File: src/rtl/decode_pkg.sv
// Shared decode definitions for the ID stage.
//   OP_*   : primary opcode values, instruction bits [31:26]
//   ALU_*  : ALU operation class handed to execute
//   ctrl_t : control bundle carried in the ID/EX register
//   decode_op() : opcode -> control bundle; unknown opcodes set illegal
package decode_pkg;

   localparam logic [5:0] OP_RTYPE = 6'b000000;
   localparam logic [5:0] OP_LW    = 6'b100011;
   localparam logic [5:0] OP_SW    = 6'b101011;
   localparam logic [5:0] OP_BEQ   = 6'b000100;

   localparam logic [1:0] ALU_ADD   = 2'b00;
   localparam logic [1:0] ALU_SUB   = 2'b01;
   localparam logic [1:0] ALU_FUNCT = 2'b10;

   typedef struct packed {
      logic       regdst;
      logic       alusrc;
      logic       branch;
      logic       memread;
      logic       memwrite;
      logic       memtoreg;
      logic       regwrite;
      logic [1:0] aluop;
      logic       illegal;
   } ctrl_t;

   function automatic ctrl_t decode_op(input logic [5:0] op);
      ctrl_t c;
      c = '0;
      case (op)
         OP_RTYPE: begin
            c.regdst   = 1'b1;
            c.regwrite = 1'b1;
            c.aluop    = ALU_FUNCT;
         end
         OP_LW: begin
            c.alusrc   = 1'b1;
            c.memread  = 1'b1;
            c.memtoreg = 1'b1;
            c.regwrite = 1'b1;
            c.aluop    = ALU_ADD;
         end
         OP_SW: begin
            c.alusrc   = 1'b1;
            c.memwrite = 1'b1;
            c.aluop    = ALU_ADD;
         end
         OP_BEQ: begin
            c.branch = 1'b1;
            c.aluop  = ALU_SUB;
         end
         default: c.illegal = 1'b1;
      endcase
      return c;
   endfunction

endpackage

File: src/rtl/regfile_p.sv
// Register file for the ID stage.
//   i_clk, i_rst          : clock, synchronous active-high reset (clears all entries)
//   i_raddr_a/b, o_rdata_a/b : two combinational read ports
//   i_we, i_waddr, i_wdata   : one write port, committed on posedge
// Entry 0 always reads zero and ignores writes. A write to the entry being
// read in the same cycle is forwarded so ID sees the value WB is committing.
module regfile_p #(
   parameter int DATA_W = 32,
   parameter int REG_AW = 5
) (
   input  logic              i_clk,
   input  logic              i_rst,
   input  logic [REG_AW-1:0] i_raddr_a,
   input  logic [REG_AW-1:0] i_raddr_b,
   output logic [DATA_W-1:0] o_rdata_a,
   output logic [DATA_W-1:0] o_rdata_b,
   input  logic              i_we,
   input  logic [REG_AW-1:0] i_waddr,
   input  logic [DATA_W-1:0] i_wdata
);
   import decode_pkg::*;

   localparam int DEPTH = 1 << REG_AW;

   logic [DEPTH-1:0][DATA_W-1:0] mem_q, mem_d;
   logic                         wr_ok;

   assign wr_ok = i_we && (i_waddr != '0);

   always_comb begin
      mem_d = mem_q;
      if (wr_ok) mem_d[i_waddr] = i_wdata;
   end

   always_ff @(posedge i_clk) begin
      if (i_rst) mem_q <= '0;
      else       mem_q <= mem_d;
   end

   assign o_rdata_a = (i_raddr_a == '0)                  ? '0      :
                      (wr_ok && (i_waddr == i_raddr_a))  ? i_wdata : mem_q[i_raddr_a];
   assign o_rdata_b = (i_raddr_b == '0)                  ? '0      :
                      (wr_ok && (i_waddr == i_raddr_b))  ? i_wdata : mem_q[i_raddr_b];

endmodule

File: src/rtl/decode_stage_p.sv
// ID stage: decodes the instruction, reads operands, sign-extends imm16 and
// registers everything into the ID/EX register with valid/ready flow control.
//   i_clk, i_rst              : clock, synchronous active-high reset
//   i_valid / o_ready         : IF/ID handshake (o_ready is combinational)
//   i_flush, i_stall          : kill ID contents / hold ID/EX
//   i_addr_NextPC, i_data_Instr : instruction in ID
//   i_con_RegWr, i_addr_WrReg, i_data_WrData : WB write port
//   o_valid, o_con_*, o_illegal, o_addr_*, o_data_* : ID/EX register
//   o_cnt_bubble              : saturating count of load-use bubbles
module decode_stage_p #(
   parameter int DATA_W    = 32,
   parameter int REG_AW    = 5,
   parameter int HAZARD_EN = 1,
   parameter int CNT_W     = 16
) (
   input  logic              i_clk,
   input  logic              i_rst,
   input  logic              i_valid,
   output logic              o_ready,
   input  logic              i_flush,
   input  logic              i_stall,
   input  logic [DATA_W-1:0] i_addr_NextPC,
   input  logic [31:0]       i_data_Instr,
   input  logic              i_con_RegWr,
   input  logic [REG_AW-1:0] i_addr_WrReg,
   input  logic [DATA_W-1:0] i_data_WrData,
   output logic              o_valid,
   output logic              o_con_ex_regdst,
   output logic              o_con_ex_alusrc,
   output logic              o_con_mem_branch,
   output logic              o_con_mem_memread,
   output logic              o_con_mem_memwrite,
   output logic              o_con_wb_memtoreg,
   output logic              o_con_wb_regwrite,
   output logic [1:0]        o_con_ex_aluop,
   output logic              o_illegal,
   output logic [DATA_W-1:0] o_addr_NextPC,
   output logic [DATA_W-1:0] o_data_rs,
   output logic [DATA_W-1:0] o_data_rt,
   output logic [DATA_W-1:0] o_data_SignExt,
   output logic [REG_AW-1:0] o_addr_rs,
   output logic [REG_AW-1:0] o_addr_mux_0,
   output logic [REG_AW-1:0] o_addr_mux_1,
   output logic [CNT_W-1:0]  o_cnt_bubble
);
   import decode_pkg::*;

   localparam logic HZ_ON = (HAZARD_EN != 0);

   logic [5:0]        opcode;
   logic [REG_AW-1:0] rs_a, rt_a, rd_a;
   logic [DATA_W-1:0] rs_rd, rt_rd, sext;
   ctrl_t             ctrl_dec;
   logic              uses_rt, hazard;

   logic              valid_q, valid_d;
   ctrl_t             ctrl_q, ctrl_d;
   logic [DATA_W-1:0] npc_q, npc_d, rs_data_q, rs_data_d, rt_data_q, rt_data_d;
   logic [DATA_W-1:0] sext_q, sext_d;
   logic [REG_AW-1:0] addr_rs_q, addr_rs_d, addr_rt_q, addr_rt_d, addr_rd_q, addr_rd_d;
   logic [CNT_W-1:0]  cnt_q, cnt_d;

   assign opcode   = i_data_Instr[31:26];
   assign rs_a     = i_data_Instr[21 +: REG_AW];
   assign rt_a     = i_data_Instr[16 +: REG_AW];
   assign rd_a     = i_data_Instr[11 +: REG_AW];
   assign sext     = {{(DATA_W-16){i_data_Instr[15]}}, i_data_Instr[15:0]};
   assign ctrl_dec = decode_op(opcode);

   regfile_p #(.DATA_W(DATA_W), .REG_AW(REG_AW)) u_regfile (
      .i_clk     (i_clk),
      .i_rst     (i_rst),
      .i_raddr_a (rs_a),
      .i_raddr_b (rt_a),
      .o_rdata_a (rs_rd),
      .o_rdata_b (rt_rd),
      .i_we      (i_con_RegWr),
      .i_waddr   (i_addr_WrReg),
      .i_wdata   (i_data_WrData)
   );

   // rt is only a true source for R-type, sw and beq; lw merely writes it.
   assign uses_rt = (opcode == OP_RTYPE) || (opcode == OP_SW) || (opcode == OP_BEQ);

   assign hazard = HZ_ON && i_valid && valid_q && ctrl_q.memread && (addr_rt_q != '0)
                   && ((addr_rt_q == rs_a) || ((addr_rt_q == rt_a) && uses_rt));

   assign o_ready = ~i_stall & ~hazard;

   always_comb begin
      valid_d   = valid_q;
      ctrl_d    = ctrl_q;
      npc_d     = npc_q;
      rs_data_d = rs_data_q;
      rt_data_d = rt_data_q;
      sext_d    = sext_q;
      addr_rs_d = addr_rs_q;
      addr_rt_d = addr_rt_q;
      addr_rd_d = addr_rd_q;
      cnt_d     = cnt_q;
      // Bubbles clear only valid and control; stale data behind valid=0 is harmless.
      if (i_flush) begin
         valid_d = 1'b0;
         ctrl_d  = '0;
      end else if (i_stall) begin
         valid_d = valid_q;
      end else if (hazard) begin
         valid_d = 1'b0;
         ctrl_d  = '0;
         if (cnt_q != '1) cnt_d = cnt_q + CNT_W'(1);
      end else begin
         valid_d   = i_valid;
         ctrl_d    = i_valid ? ctrl_dec : '0;
         npc_d     = i_addr_NextPC;
         rs_data_d = rs_rd;
         rt_data_d = rt_rd;
         sext_d    = sext;
         addr_rs_d = rs_a;
         addr_rt_d = rt_a;
         addr_rd_d = rd_a;
      end
   end

   always_ff @(posedge i_clk) begin
      if (i_rst) begin
         valid_q   <= 1'b0;
         ctrl_q    <= '0;
         npc_q     <= '0;
         rs_data_q <= '0;
         rt_data_q <= '0;
         sext_q    <= '0;
         addr_rs_q <= '0;
         addr_rt_q <= '0;
         addr_rd_q <= '0;
         cnt_q     <= '0;
      end else begin
         valid_q   <= valid_d;
         ctrl_q    <= ctrl_d;
         npc_q     <= npc_d;
         rs_data_q <= rs_data_d;
         rt_data_q <= rt_data_d;
         sext_q    <= sext_d;
         addr_rs_q <= addr_rs_d;
         addr_rt_q <= addr_rt_d;
         addr_rd_q <= addr_rd_d;
         cnt_q     <= cnt_d;
      end
   end

   assign o_valid            = valid_q;
   assign o_con_ex_regdst    = ctrl_q.regdst;
   assign o_con_ex_alusrc    = ctrl_q.alusrc;
   assign o_con_mem_branch   = ctrl_q.branch;
   assign o_con_mem_memread  = ctrl_q.memread;
   assign o_con_mem_memwrite = ctrl_q.memwrite;
   assign o_con_wb_memtoreg  = ctrl_q.memtoreg;
   assign o_con_wb_regwrite  = ctrl_q.regwrite;
   assign o_con_ex_aluop     = ctrl_q.aluop;
   assign o_illegal          = ctrl_q.illegal;
   assign o_addr_NextPC      = npc_q;
   assign o_data_rs          = rs_data_q;
   assign o_data_rt          = rt_data_q;
   assign o_data_SignExt     = sext_q;
   assign o_addr_rs          = addr_rs_q;
   assign o_addr_mux_0       = addr_rt_q;
   assign o_addr_mux_1       = addr_rd_q;
   assign o_cnt_bubble       = cnt_q;

endmodule
File: config.mk
export PLATFORM = ihp-sg13g2
export DESIGN_NAME = decode_stage_p
export DESIGN_NICKNAME = d
export VERILOG_FILES = /design/src/rtl/decode_pkg.sv /design/src/rtl/regfile_p.sv /design/src/rtl/decode_stage_p.sv
export SDC_FILE = /design/constraint.sdc
export NUM_CORES = 2
export LEC_CHECK = 0
export BUFFER_PORTS_ARGS = -buffer_cell sg13g2_buf_4
export CAP_MARGIN = 20
export CORE_MARGIN = 20
export CORE_UTILIZATION = 30
export DETAILED_ROUTE_END_ITERATION = 7
export SETUP_SLACK_MARGIN = 0.3
export SLEW_MARGIN = 25
export SYNTH_ARGS = -nofsm -noshare
export SYNTH_HDL_FRONTEND = slang
export SYNTH_HIERARCHICAL = 1
export SYNTH_SLANG_ARGS = --single-unit
File: constraint.sdc
create_clock -name i_clk -period 1.7 [get_ports i_clk]
set_input_delay 0.17 -clock i_clk [delete_from_list [all_inputs] [get_ports i_clk]]
set_output_delay 0.17 -clock i_clk [all_outputs]
set_load 0.05 [all_outputs]
---- After elaboration in Yosys (flattened, before gate mapping) ----
Cells that the tools add are included.
Widths: inputs -> output; s select.
cells by class
  bitwise gates (word level) .............. 4
  mux-type cells .......................... 22
  reduce and logical (&&, ||, !) cells .... 23
  eq/ne operators ......................... 8
  $lt $le $gt $ge ......................... 4
  add/subtract/negate cells ............... 1
operators by type and width
  kind                   count
  $bwmux 1024            1
  $bmux 32 s5            2
  $mux 32                7
  $demux 32 s5           1
  $eq 5x5->1             4
  $mux 10                2
  $lt 5x6->1 const B     3
  $add 16x1->16 const B  1
  $ne 16x16->1 const B   1
  $eq 6x6->1 const B     2
  $logic_not 5->1        2
  $reduce_bool 5->1      2
  $logic_and 1x1->1      9
  $mux 1                 8
  $eq 6x3->1 const B     1
  $logic_not 6->1        1
  $reduce_or 2->1        3
  $ge 5x1->1 const B     1
  $pmux 2 s2             1
  $reduce_and 4->1       1
  $reduce_or 4->1        1
  $logic_or 1x1->1       3
  $not 1->1              3
  $reduce_and 3->1       1
  $and 1x1->1            1
word-level totals
  logic and storage cells ................. 112
  bits in registers ....................... 1178

---- Depth between registers and ports, before layout ----
  depth in word-level cells ............... 8
  depth in mapped cells ................... 12
  mapped depth without buffers ............ 7

---- Cells and area by module ----
Netlist, hierarchy kept.
by module, submodules not included
  module          cells an instance  sequential area each (µm²)  area an instance (µm²)  instances
  regfile_p       6332               48596.9                     109493.3                1
  decode_stage_p  725                7152.4                      12468.4                 1

---- Worst setup path after synthesis ----
Ideal clock, no wire load.
  kind .................................... flip-flop to output port
  from .................................... register addr_rt_q[0], in the netlist o_addr_mux_0[0]
  to ...................................... output o_ready
  setup slack ............................. 0.134 ns
  data arrival time ....................... 1.396 ns
  required time ........................... 1.530 ns
  cell stages (with the launch flop) ...... 7
  path through ............................ dfrbpq_1 -> or4_1 -> o21ai_1 -> a21oi_1 -> a22oi_1 -> buf_1 -> nor2b_1
between the ends
  cells in the longest elaborated chain, start to end .. 6
ends and longest elaborated chain
  item                            line                   text
  start, declared                 decode_stage_p.sv:60   logic [REG_AW-1:0] addr_rs_q, addr_rs_d, addr_rt_q, addr_rt_d, addr_rd_q, addr_rd_d;
  start signal, assigned          decode_stage_p.sv:144  addr_rt_q <= addr_rt_d;
  $eq 5x5->1                      decode_stage_p.sv:86   && ((addr_rt_q == rs_a) || ((addr_rt_q == rt_a) && uses_rt));
  $logic_and 1x1->1               decode_stage_p.sv:86
  $logic_or 1x1->1                decode_stage_p.sv:86
  $logic_and 1x1->1 (*)           decode_stage_p.sv:86
  $not 1->1 (no source line) (*)  -
  $and 1x1->1 (*)                 decode_stage_p.sv:88   assign o_ready = ~i_stall & ~hazard;
  end, declared                   decode_stage_p.sv:19   output logic o_ready,
Every way passes the cells marked *; elsewhere a longest branch is shown, timed or not.

---- Final worst setup path ----
  from .................................... register valid_q, in the netlist o_valid
  to ...................................... register cnt_q[12], in the netlist o_cnt_bubble[12]
between the ends
  cells in the longest elaborated chain, start to end .. 5
ends and longest elaborated chain
  item                               line                   text
  start, declared                    decode_stage_p.sv:56   logic valid_q, valid_d;
  start signal, assigned             decode_stage_p.sv:137  valid_q <= valid_d;
  $logic_and 1x1->1 (3 in series)    decode_stage_p.sv:85   assign hazard = HZ_ON && i_valid && valid_q && ctrl_q.memread && (addr_rt_q != '0)
  $logic_and 1x1->1                  decode_stage_p.sv:86
  $reduce_and 4->1 (no source line)  -
  end signal, assigned               decode_stage_p.sv:146  cnt_q <= cnt_d;
  end, declared                      decode_stage_p.sv:61   logic [CNT_W-1:0] cnt_q, cnt_d;
No other way between the ends.
A chain may end at the register's enable or synchronous reset.

==> run summary <==
Across the routed clock network, the largest skew measured is 0.01252 ns. The tools report the number of inserted filler cells in the final layout as 24415. The run finished, with violations left. The number of clock buffers inserted by TritonCTS came out at 192. Summed over all instances, the cell type with the most area after synthesis is dfrbpq_1. Measured on the finished design, the core utilization comes to 38.66%.

The tree is rooted in a buf_16. Dividing the detail-routed via count by the number of cells gives 6.604. The first global-routing pass estimated 541.2 mm of wire. The tools report the clock latency on the worst-skew pair as 0.44 ns. The count of different cell masters after synthesis is 39, and the share of post-route cells with drive strength above 1 is 15.60%.

Power comes to 0.07003 W. The power density over the cells was 450.2 mW/mm²; the total count of max-transition violations in the final report was 0. In this run, synthesis produced a sequential element count of 1138. The required time of the critical path was 2.02 ns.

The synthesized netlist occupies a cell area of 0.1220 mm². Number of top-level pins: 278. The endpoint class of the critical path was a flip-flop. The final worst slack was -0.1917 ns. The final hold slack came out at 0.1333 ns.

The time the worst path needs with I/O delays and setup works out to 1.892 ns. The max-fanout violation count is 1, and the max-slew headroom at the worst pin is 76.31%. Setup violations remaining at the end of the flow were counted as 15. The maximum buffer depth of the clock tree is 4, and the share of the cycle needed by the critical path after routing is 111.3%. During synthesis, Yosys emitted a total of 4 warnings.

The number of hold-slack violations in the final timing report came out at 0. The logs give 0 for the count of unresolved DRC violations after routing and 0 for the number of tapcells. The tools report the number of global-route vias before repair as 60661. The number of I/O port buffers works out to 277.

The placer congestion estimate came out at 0.5654. The category of the critical setup timing path is reg -> reg. Setup repair after global routing could not meet its margin everywhere. After detailed routing, the average wire length per cell comes to 40.82 µm. The clock tree synthesis step divided the H-tree into 5 levels. Relative to the synthesized area, the layout overhead comes to 27.56%. The critical path arrival was 2.22 ns. Clock-pin slew was measured on the worst setup and hold paths at 0.03 ns. The run gives 0 as the aggregate global routing overflow. The final reports fail on fanout limit, setup timing. The share of synthesized area in the top cell type comes to 45.71%. The via count of the routed design came out at 62472. Summing the sequential cell areas from Yosys gives 45.71% of the chip area. The pin count of the biggest net entering global routing is 17, and the final routed wirelength across all metal layers is 386.1 mm. For this block, the initial DRC count from the detailed router was 5027. The tools report the maximum operating frequency as 528.6 MHz. The CTS sink count is 1138, and the transition time at the pin with the least slew margin is 0.5940 ns.

Setup total negative slack on the finished layout was measured at -1.277 ns. The area used by multi-input combinational logic was 0.05632 mm². Sorting the synthesized cells by area gives the leading types as dfrbpq_1, nand2_1, mux4_1. The cell count after synthesis came out at 7057. The worst setup path is launched from a flip-flop. The logs give 22.25 mV for the maximum ir drop on the vdd rail and 16490 nW for the total leakage power. The number of cells on the worst reg-to-reg path is 18. Max-cap violations in this run came to 0. TritonCTS built the clock tree. Once placement completed, the tool counted placed cells totaling 9103.

The core region is 0.4024 mm². The count of cells in the finished layout, fillers not included, comes to 9460. Once the floorplan was initialized, standard cells occupied 30.31% of the core. The chip width is 677.6 µm, and the die height is 677.6 µm. In the layout the commonest cells are nand2_1, tiehi, a21oi_1.

Row generation in the floorplan step produced 167 rows. In this run the remaining antenna-violating nets after routing total 0. The sequential cells in the finished layout cover a total of 0.05576 mm². For this run, the post-layout net count is 9552.

The most frequent standard cell in the layout excluding fill and tap cells is nand2_1. The global routing usage summed across all routing layers came out at 10.45%. The logs give 5 for the number of detailed-route iterations in the first pass and 299.8 mm for the half-perimeter wire length after placement. The average instance in the mapped netlist occupies 17.28 µm². For the initial antenna violation count, the log shows 9.

Along the worst path, the maximum fanout reaches 5. Along the worst hold path, the cell count comes to 6. The die covers 0.4592 mm².

The path category of the worst min-delay check is in -> reg.
[critical path: stages, from the launching register on]
cell and delay [ns]:
dfrbpq_2 0.19, and3_1 0.15, o21ai_1 0.10, buf_1 0.09, buf_1 0.06, buf_1 0.06
buf_1 0.06, buf_2 0.07, buf_1 0.06, buf_1 0.06, buf_1 0.06, buf_1 0.07
buf_1 0.07, buf_2 0.07, buf_2 0.07, nor2b_2 0.06, nand2_2 0.11, nor4_2 0.18
mux2_1 0.19
[final cells by class]
| class | instances | share of cell area (%) |
|---|---|---|
| timing repair buffer | 1888 | 16.28 |
| tie | 1138 | 5.309 |
| inverter | 84 | 0.2939 |
| multi-input combinational | 5003 | 36.20 |
| sequential | 1138 | 35.84 |
| antenna | 1 | 0.003499 |
| clock buffer | 208 | 6.065 |
[repair_timing]
item / CTS / global route
gates resized for setup: 336 / 19
endpoints found under the setup margin: 155 / 154
setup buffers: 48 / 7
hold buffers: 93 / 0
pin swaps: 100 / 22
endpoints found under the hold margin: 203 / 0
[power by group]
| group | internal (W) | switching (W) |
|---|---|---|
| Clock | 0.0178 | 0.00914 |
| Combinational | 0.00298 | 0.00330 |
| Sequential | 0.0366 | 0.000151 |
[per-stage QoR]
step | setup slack, ns | instance area, µm²
finish | -0.1917 | 155600
floorplan | 0.3009 | 130200
CTS | -0.1594 | 155400
global route | -0.3184 | 155600
global placement | -0.3272 | 141000
detailed placement | -0.3985 | 141100
[flip-flops by register name, indices dropped and copies added (netlist names), 5 cells and up]
register	flops
o_cnt_bubble	16
o_data_SignExt	15
o_addr_rs	5
u_regfile/mem_q	992
o_addr_mux_0	5
o_data_rs	32
o_data_rt	32
o_addr_NextPC	32
[kinds of logic (layout without fill, tap and decap cells)]
group	count (synthesis)	after routing	share of synthesized area, %
compound gates	1480	1480	11.58
xor+xnor	18	18	0.2142
buf+inv	914	2180	8.663
flops	1138	1138	45.71
mux	576	576	15.31
other cells	2	1139	0.01190
simple gates	2929	2929	18.51
[metal layers]
metal / track usage, % / wire (µm) / up-vias
Metal1: - / - / 29218
Metal2: 23.69 / 175300 / 29837
Metal3: 17.82 / 181200 / 3292
Metal4: 0.7411 / 27900 / 125
Metal5: 0.07703 / 1788 / -
[worst paths after layout]
check / start / endpoint / slack, ns
max: o_valid / o_cnt_bubble[12] / -0.19
min: i_data_Instr[28] / o_con_wb_regwrite / 0.13
max reg2reg: o_valid / o_cnt_bubble[12] / -0.19
min reg2reg: o_con_ex_alusrc / o_con_ex_alusrc / 0.29
[synth_stat cells]
cell	number
xor2_1	11
buf_16	10
nand4_1	26
or4_2	1
nand2_1	2283
nor3_2	1
tiehi	2
nor2_2	1
buf_2	209
buf_8	132
buf_4	161
xnor2_1	7
o21ai_1	108
nor2b_2	1
a21oi_1	1192
nor4_2	1
or2_1	49
nand3b_1	24
mux2_1	163
a21oi_2	2
or3_1	19
nand2_2	23
mux2_2	1
or4_1	4
buf_1	318
a221oi_1	84
nand3_1	112
a21o_1	34
dfrbpq_1	1138
nor3_1	42
nand2b_1	157
a22oi_1	60
nor2b_1	28
nor2_1	114
and3_1	1
and2_1	17
nor4_1	25
inv_1	84
mux4_1	412
No activity file was read; power rests on OpenSTA's default activity.
